**src/rtl/pipeline_ctrl_pkg.sv**
```systemverilog
// Shared definitions for the pipeline hazard controller.
//   hz_state_e : controller state encoding (RUN / MEM_WAIT / ERROR)
//   FWD_*      : EX operand forwarding select codes
//   reg_hit    : "later stage writes the register this operand reads"
package pipeline_ctrl_pkg;

  localparam int REG_W = 5;

  typedef enum logic [1:0] {
    ST_RUN      = 2'b00,
    ST_MEM_WAIT = 2'b01,
    ST_ERROR    = 2'b10
  } hz_state_e;

  localparam logic [1:0] FWD_RF   = 2'b00;
  localparam logic [1:0] FWD_EXDM = 2'b01;
  localparam logic [1:0] FWD_WB   = 2'b10;

  // r0 is hardwired to zero, so a write to it never produces a forward.
  function automatic logic reg_hit(input logic             we,
                                   input logic [REG_W-1:0] rd,
                                   input logic [REG_W-1:0] src);
    return we && (rd != '0) && (rd == src);
  endfunction

endpackage

```
**src/rtl/pipeline_hazard_ctrl_fwd_select.sv**
```systemverilog
// Forwarding select for one EX operand.
//   src          : operand register number read by the EX instruction
//   dm_rd/dm_reg_write : DM-stage destination and write enable
//   wb_rd/wb_reg_write : WB-stage destination and write enable
//   sel          : FWD_EXDM, FWD_WB or FWD_RF
// The DM stage holds the younger result, so it wins when both stages match.
module fwd_select
  import pipeline_ctrl_pkg::*;
(
  input  logic [4:0] src,
  input  logic [4:0] dm_rd,
  input  logic       dm_reg_write,
  input  logic [4:0] wb_rd,
  input  logic       wb_reg_write,
  output logic [1:0] sel
);

  always_comb begin
    sel = FWD_RF;
    if (reg_hit(dm_reg_write, dm_rd, src)) begin
      sel = FWD_EXDM;
    end else if (reg_hit(wb_reg_write, wb_rd, src)) begin
      sel = FWD_WB;
    end
  end

endmodule

```
**src/rtl/pipeline_hazard_ctrl.sv**
```systemverilog
// Hazard controller for a 5-stage pipeline (IF, ID, EX, DM, WB).
// Inputs : clk, reset (async, active-low), ID/EX/DM/WB register numbers and
//          write enables, ex_mem_read, ex_branch_taken, dm_busy.
// Outputs: pc_write, if_id_write, if_id_flush, id_ex_bubble, pipe_hold
//          (same-cycle pipeline control), fwd_a/fwd_b (EX operand selects),
//          stall_flag, sticky mem_timeout, saturating stall_cycles, state.
// A data-memory stall freezes the whole pipe; after MAX_WAIT consecutive busy
// cycles the controller locks in ERROR until reset.
module pipeline_hazard_ctrl
  import pipeline_ctrl_pkg::*;
#(
  parameter int MAX_WAIT = 16,
  parameter int CNT_W    = 16
) (
  input  logic             clk,
  input  logic             reset,
  input  logic [4:0]       id_rs,
  input  logic [4:0]       id_rt,
  input  logic             id_uses_rt,
  input  logic [4:0]       ex_rs,
  input  logic [4:0]       ex_rt,
  input  logic [4:0]       ex_rd,
  input  logic             ex_mem_read,
  input  logic [4:0]       dm_rd,
  input  logic             dm_reg_write,
  input  logic [4:0]       wb_rd,
  input  logic             wb_reg_write,
  input  logic             ex_branch_taken,
  input  logic             dm_busy,
  output logic             pc_write,
  output logic             if_id_write,
  output logic             if_id_flush,
  output logic             id_ex_bubble,
  output logic             pipe_hold,
  output logic [1:0]       fwd_a,
  output logic [1:0]       fwd_b,
  output logic             stall_flag,
  output logic             mem_timeout,
  output logic [CNT_W-1:0] stall_cycles,
  output logic [1:0]       state
);

  localparam int WAIT_W = $clog2(MAX_WAIT + 1);

  hz_state_e         state_q, state_d;
  logic [WAIT_W-1:0] wait_cnt_q, wait_d, wait_inc;
  logic [CNT_W-1:0]  stall_cnt_q;
  logic              timeout_q, timeout_set;
  logic              load_use;
  logic [1:0]        fwd_a_raw, fwd_b_raw;

  fwd_select u_fwd_rs (
    .src          (ex_rs),
    .dm_rd        (dm_rd),
    .dm_reg_write (dm_reg_write),
    .wb_rd        (wb_rd),
    .wb_reg_write (wb_reg_write),
    .sel          (fwd_a_raw)
  );

  fwd_select u_fwd_rt (
    .src          (ex_rt),
    .dm_rd        (dm_rd),
    .dm_reg_write (dm_reg_write),
    .wb_rd        (wb_rd),
    .wb_reg_write (wb_reg_write),
    .sel          (fwd_b_raw)
  );

  assign load_use = ex_mem_read && (ex_rd != '0) &&
                    ((ex_rd == id_rs) || (id_uses_rt && (ex_rd == id_rt)));

  assign wait_inc = wait_cnt_q + WAIT_W'(1);

  always_comb begin
    state_d      = state_q;
    wait_d       = wait_cnt_q;
    timeout_set  = 1'b0;
    pc_write     = 1'b1;
    if_id_write  = 1'b1;
    if_id_flush  = 1'b0;
    id_ex_bubble = 1'b0;
    pipe_hold    = 1'b0;

    case (state_q)
      ST_RUN, ST_MEM_WAIT: begin
        if (dm_busy) begin
          pc_write    = 1'b0;
          if_id_write = 1'b0;
          pipe_hold   = 1'b1;
          state_d     = ST_MEM_WAIT;
          wait_d      = (state_q == ST_RUN) ? WAIT_W'(1) : wait_inc;
          if (wait_d >= WAIT_W'(MAX_WAIT)) begin
            state_d     = ST_ERROR;
            timeout_set = 1'b1;
          end
        end else begin
          // Leaving MEM_WAIT behaves exactly like RUN in this cycle, so any
          // branch or load-use hazard held during the freeze is applied now.
          state_d = ST_RUN;
          wait_d  = '0;
          if (ex_branch_taken) begin
            if_id_flush  = 1'b1;
            id_ex_bubble = 1'b1;
          end else if (load_use) begin
            pc_write     = 1'b0;
            if_id_write  = 1'b0;
            id_ex_bubble = 1'b1;
          end
        end
      end
      default: begin
        // ERROR, and the unused 2'b11 encoding, hold the pipe frozen.
        pc_write    = 1'b0;
        if_id_write = 1'b0;
        pipe_hold   = 1'b1;
        state_d     = ST_ERROR;
      end
    endcase

    // Reset overrides the pipeline controls combinationally, before any edge.
    if (!reset) begin
      pc_write     = 1'b0;
      if_id_write  = 1'b0;
      if_id_flush  = 1'b0;
      id_ex_bubble = 1'b1;
      pipe_hold    = 1'b0;
    end
  end

  assign stall_flag   = reset && !pc_write;
  assign fwd_a        = reset ? fwd_a_raw : FWD_RF;
  assign fwd_b        = reset ? fwd_b_raw : FWD_RF;
  assign mem_timeout  = timeout_q;
  assign stall_cycles = stall_cnt_q;
  assign state        = state_q;

  always_ff @(posedge clk or negedge reset) begin
    if (!reset) begin
      state_q     <= ST_RUN;
      wait_cnt_q  <= '0;
      stall_cnt_q <= '0;
      timeout_q   <= 1'b0;
    end else begin
      state_q    <= state_d;
      wait_cnt_q <= wait_d;
      if (timeout_set) begin
        timeout_q <= 1'b1;
      end
      if (stall_flag && (stall_cnt_q != '1)) begin
        stall_cnt_q <= stall_cnt_q + CNT_W'(1);
      end
    end
  end

endmodule

```
**config.mk**
```make
export PLATFORM = asap7
export DESIGN_NAME = pipeline_hazard_ctrl
export DESIGN_NICKNAME = d
export VERILOG_FILES = /design/src/rtl/pipeline_ctrl_pkg.sv /design/src/rtl/pipeline_hazard_ctrl_fwd_select.sv /design/src/rtl/pipeline_hazard_ctrl.sv
export SDC_FILE = /design/constraint.sdc
export NUM_CORES = 1
export LEC_CHECK = 0
export BUFFER_PORTS_ARGS = -buffer_cell BUFx2_ASAP7_75t_R
export CAP_MARGIN = 20
export CORE_ASPECT_RATIO = 0.5
export CORE_MARGIN = 3
export CORE_UTILIZATION = 36
export CORNER = WC
export CTS_BUF_LIST = BUFx8_ASAP7_75t_R
export DETAILED_ROUTE_END_ITERATION = 10
export GPL_TIMING_DRIVEN = 0
export PLACE_DENSITY = 0.65
export SLEW_MARGIN = 10
export SYNTH_ARGS = -nofsm -noshare
export SYNTH_HDL_FRONTEND = slang
export SYNTH_HIERARCHICAL = 1
export SYNTH_MINIMUM_KEEP_SIZE = 0
export SYNTH_SLANG_ARGS = --single-unit
```
**constraint.sdc**
```tcl
# times in ps, capacitances in fF
create_clock -name clk -period 475 [get_ports clk]
set_clock_uncertainty 10 [all_clocks]
set_input_delay 47.5 -clock clk [delete_from_list [all_inputs] [get_ports clk]]
set_output_delay 47.5 -clock clk [all_outputs]
set_load 2 [all_outputs]
```
==> results.json, run 1 <==
{
  "status": "finished, final reports clean",
  "ys_top_cells_by_count": "INVx1 (26), DFFASRHQNx1 (24), XNOR2x2 (24)",
  "ant_nets": 0,
  "syn_inst": 194,
  "dr.pass1.iters": 2,
  "ys_types": 30,
  "p_per_area_nw_per_um2": 5570,
  "core-area_sq_um": 69.5,
  "worst_pin_slew_ps": 193,
  "syn_avg_cell_area_sq_um": 0.141,
  "die_area_sq_um": 223,
  "area.growth.synth_to_final_pct": 34.9,
  "regArea_sq_um": 9.10,
  "netlist_area_sq_um": 27.3,
  "cts_tree": "done",
  "drive_above_1_share_pct": 50.0,
  "path_cells": "OR4x1 -> OR4x1 -> OA211x2 -> AO21x2 -> BUFx12f -> AND3x2 -> NOR2x1",
  "cts_buffer_depth": 2,
  "initialDrtViolationCount": 26,
  "grt_pass1_vias": 2081,
  "grt_overflow_total": 0,
  "setup_viol": 0,
  "cp_data_arrival_time_ps": 496,
  "fin_area_sq_um": 36.9,
  "grt_use_total_pct": 3.68,
  "htree_levels": 1,
  "critPathKind": "reg -> reg",
  "cap_violations": 0,
  "cp-start-kind": "flop",
  "yosysTopAreaCell": "DFFASRHQNx1",
  "fp-row-count": 21,
  "cts-buffers-inserted": 3,
  "ioPinCount": 72,
  "setup_tns_ps": 0,
  "yosys_register_bits": 24,
  "yosysWarningCount": 34,
  "route.detailed.drc": 0,
  "fillers": 378,
  "cts.clk_slew.worst_paths_ps": 26,
  "relSlewSlack_pct": 39.6,
  "placed_area_sq_um": 34.7,
  "cp-end-kind": "flop",
  "yosysMostFrequentCell": "INVx1",
  "wl_per_cell_microns": 1.98,
  "ctsResizeCount": 0,
  "max_stage_delay_ps": 104,
  "grt_max_degree": 32,
  "clock-sinks": 24,
  "yosys-top-cells-area": "DFFASRHQNx1 (33%), XNOR2x2 (14%), XNOR2x1 (9.0%)",
  "final_util_pct": 53.1,
  "drt-total-wl_microns": 701,
  "gp_congestion": 0.518,
  "wl_m4_microns": 130,
  "slowest_stage": "DFFASRHQNx1",
  "period_minus_slack_ps": 467,
  "drv_slew": 0,
  "p_total_mw": 0.206,
  "p_leak_nw": 406,
  "critPathRequiredTime_ps": 504,
  "hold_slack_ps": 2.89,
  "grt_pass1_wl_microns": 1050,
  "root_buffer": "BUFx8",
  "synth_ff_type": "DFFASRHQNx1",
  "ys_seq_area_share_pct": 33.3,
  "start_util_pct": 39.3,
  "die_w_microns": 18.3,
  "critPathMostFrequentCell": "OR4x1",
  "hpwl_microns": 616,
  "max_freq_mhz": 2140,
  "r2r_cells": 7,
  "fin_nets": 356,
  "ir_drop_mv": 2.60,
  "multi_input_area_sq_um": 16.2,
  "finalCritPeriodShare_pct": 98.4,
  "dr_wl_m3_microns": 318,
  "viasPerCell": 5.90,
  "synthArstFlopShare_pct": 100,
  "port_buffers": 71,
  "clk_latency_ps": 65,
  "diodes": 0,
  "netlist.area_leader.share_pct": 33.3,
  "crit_fanout": 9,
  "die_h_microns": 12.2,
  "hp-class": "in -> async",
  "hold_violations": 0,
  "m2Wirelength_microns": 181,
  "vias": 2087
}
## cell families (layout without fill, tap and decap cells)
group	count (synthesis)	after routing	share of synthesized area (%)
and+or+nand+nor	67	67	25.0
DFF	24	24	33.3
AOI/OAI and AO/OA	29	29	11.3
buffers and inverters	35	130	7.25
xor gates and xnor gates	38	38	23.0
other	1	24	0.160
## through the flow
stage,worst slack (ps),instances
after floorplan,-11.9,217
after global placement,-33.1,330
after detailed placement,-37.3,330
after CTS,0.484,346
after global routing,-1.64,354
final,7.72,354
## final timing paths
kind,end,slack (ps),from
min in group clk,state[1],27,dm_busy
max reg2reg,stall_cycles[4],8,stall_cycles[8]
max in group asynchronous,wait_cnt_q[3],407,reset
min,stall_cycles[3],3,reset
min reg2reg,mem_timeout,71,mem_timeout
max,stall_cycles[4],8,stall_cycles[8]
## report_power, final
group          internal (mW)  total (mW)  switching, mW
combinational         0.0536       0.105         0.0511
clock                 0.0176      0.0327         0.0151
sequential            0.0601      0.0678        0.00769
total                  0.131       0.206         0.0739
## what timing repair did
| action | CTS | global route |
|---|---|---|
| setup buffers | 12 | 8 |
| hold endpoints to repair | 0 | 0 |
| setup endpoints to repair | 13 | 8 |
| pin swaps | 1 | 3 |
| hold buffers | 0 | 0 |
## cell usage in the layout (no fill, tap or decap), types with 3 or more instances in the layout
cell type,instances
AND2x2,11
AND3x1,8
AND4x1,5
AND5x1,3
AO21x1,9
AOI21x1,6
BUFx2,94
BUFx8,3
DFFASRHQNx1,24
INVx1,26
NAND2x1,8
NOR2x1,11
OA211x2,5
OA21x2,4
OAI21x1,3
OR3x1,3
OR4x1,10
TIEHIx1,24
XNOR2x1,14
XNOR2x2,24
## critical path: cells and delay by family, from the launching register on
| kind | cells | cell delay, ps |
|---|---|---|
| AOI/OAI and AO/OA | 2 | 102 |
| buffers and inverters | 1 | 34 |
| DFF | 1 | 104 |
| and+or+nand+nor | 4 | 191 |
## routing by layer
layer	global-route usage (%)	part of all wire, %	vias up
M7	0	0	-
M6	0	0	0
M5	2.27	10	0
M4	3.53	19	42
M3	7.29	45	130
M2	5.21	26	1083
M1	-	-	832
## flip-flops by register name (all words and copies together), names as in the netlist
| name | flops |
|---|---|
| wait_cnt_q | 5 |
| state | 2 |
| stall_cycles | 16 |
| mem_timeout | 1 |
## cell type report
cell class,instances,area share [%]
buffer,7,1.98
tap,42,3.32
tie,24,2.85
clock buffer,3,1.42
sequential,24,24.7
inverter,28,3.40
clock inverter,1,0.198
timing repair buffer,91,18.2
multi-input combinational,134,44.0
(Power assumes the default switching activity.)
==> run 2: changes to the inputs <==
--- a/config.mk
+++ b/config.mk
@@ -14,7 +14,7 @@
 export CTS_BUF_LIST = BUFx8_ASAP7_75t_R
 export DETAILED_ROUTE_END_ITERATION = 10
 export GPL_TIMING_DRIVEN = 0
-export PLACE_DENSITY = 0.65
+export PLACE_DENSITY = 0.63
 export SLEW_MARGIN = 10
 export SYNTH_ARGS = -nofsm -noshare
 export SYNTH_HDL_FRONTEND = slang
==> constraint.sdc (replaced) <==
# times in ps, capacitances in fF
create_clock -name clk -period 554 [get_ports clk]
set_clock_uncertainty 10 [all_clocks]
set_input_delay 55.4 -clock clk [delete_from_list [all_inputs] [get_ports clk]]
set_output_delay 55.4 -clock clk [all_outputs]
set_load 2 [all_outputs]
==> results.json, run 2 (synthesized netlist as in run 1, its figures left out) <==
{
  "critPathMostFrequentCell": "OR4x1",
  "die_area_sq_um": 223,
  "crit_fanout": 10,
  "cts_buffer_depth": 2,
  "hold_violations": 0,
  "htree_levels": 1,
  "cp-start-kind": "flop",
  "p_per_area_nw_per_um2": 4570,
  "fp-row-count": 21,
  "dr.pass1.iters": 2,
  "r2r_slack_ps": 40,
  "drive_above_1_share_pct": 46.6,
  "relSlewSlack_pct": 38.9,
  "dp_slack_ps": 38.1,
  "setup_viol": 0,
  "initialDrtViolationCount": 38,
  "root_buffer": "BUFx8",
  "cp_data_arrival_time_ps": 538,
  "worst_pin_slew_ps": 195,
  "ctsResizeCount": 0,
  "final_cell_mix": "BUFx2 (75), INVx1 (26), XNOR2x2 (24), DFFASRHQNx1 (24), TIEHIx1 (24)",
  "fin_nets": 336,
  "hold_buffers": 0,
  "area.growth.synth_to_final_pct": 29.3,
  "max_freq_mhz": 1950,
  "slowest_stage": "DFFASRHQNx1",
  "cts.clk_slew.worst_paths_ps": 26,
  "ioPinCount": 72,
  "hpwl_microns": 606,
  "vias": 1998,
  "cp-end-kind": "flop",
  "die_w_microns": 18.3,
  "finalCritPeriodShare_pct": 92.8,
  "critical_path.top_delay_family": "simple AND/OR/NAND/NOR gates",
  "start_util_pct": 39.3,
  "grt_pass1_wl_microns": 1030,
  "viasPerCell": 5.98,
  "status": "finished, final reports clean",
  "drt-total-wl_microns": 670,
  "rsz0062_at_grt": "no",
  "final_util_pct": 50.8,
  "cts-buffers-inserted": 3,
  "layout.cells.most_common": "BUFx2",
  "max_stage_delay_ps": 118,
  "period_minus_slack_ps": 514,
  "grt_pass1_vias": 2100,
  "clk_latency_ps": 65,
  "path_buf_inv": 1,
  "hold_slack_ps": 12.4,
  "path_cells": "OR4x1 -> OR4x1 -> OA211x2 -> AO21x2 -> BUFx12f -> AND3x2 -> XNOR2x1",
  "fin_ws_ps": 40.1,
  "crit_start": "stall_cycles[0]",
  "port_buffers": 71,
  "critPathRequiredTime_ps": 578,
  "p_leak_nw": 380,
  "cap_violations": 0,
  "ant_nets": 0,
  "drv_slew": 0,
  "setup_tns_ps": 0,
  "clock-sinks": 24,
  "grt_use_total_pct": 3.58,
  "diodes": 0,
  "cts_setup_buffers": 0,
  "route.detailed.drc": 0,
  "cts_tree": "done",
  "r2r-start": "stall_cycles[0]",
  "largest_register_ffs": 16,
  "grt_overflow_total": 0,
  "core-area_sq_um": 69.5,
  "gp_congestion": 0.540,
  "grt_max_degree": 32,
  "die_h_microns": 12.2,
  "ir_drop_mv": 1.85,
  "hp-class": "in -> async",
  "critPathKind": "reg -> reg",
  "wl_per_cell_microns": 2.01
}
## run 2: cell types whose count changed in the layout (fill, tap and decap cells not counted), sizes merged
cell,delta
BUF,-20
## run 2: stage by stage
step,instance area [sq um],cells,power [mW]
floorplan,28.3,217,0.111
global placement,34.7,330,0.135
detailed placement,34.7,330,0.136
CTS,35.3,334,0.164
global route,35.3,334,0.169
finish,35.3,334,0.162
## run 2: worst paths after layout
path	endpoint	depth (start not counted)
hold / removal	stall_cycles[2]	1
max in group asynchronous	mem_timeout	1
hold reg to reg	mem_timeout	1
setup reg to reg	stall_cycles[5]	7
setup / recovery	stall_cycles[5]	7
min in group clk	state[1]	3
## run 2: area by class of cell
| class | count | area (sq um) |
|---|---|---|
| clock inverter | 1 | 0.0729 |
| fill | 389 | 34.2 |
| clock buffer | 3 | 0.525 |
| tie | 24 | 1.05 |
| timing repair buffer | 71 | 5.18 |
| multi-input combinational | 134 | 16.2 |
| tap | 42 | 1.22 |
| inverter | 28 | 1.25 |
| buffer | 7 | 0.729 |
| sequential | 24 | 9.10 |
## run 2: where the power goes
group	total (mW)	leakage (nW)	switching [mW]	internal (mW)
logic	0.0699	306	0.0345	0.0351
clock network	0.0280	11.0	0.0129	0.0151
registers	0.0637	62.9	0.0122	0.0515
## run 2: layer usage
metal | global-route usage, % | vias to the layer above | routed length [microns]
M7 | 0 | - | 0
M2 | 5.17 | 1049 | 178
M4 | 3.36 | 40 | 118
M5 | 2.71 | 0 | 81
M6 | 0 | 0 | 0
M3 | 6.69 | 120 | 292
M1 | - | 789 | -
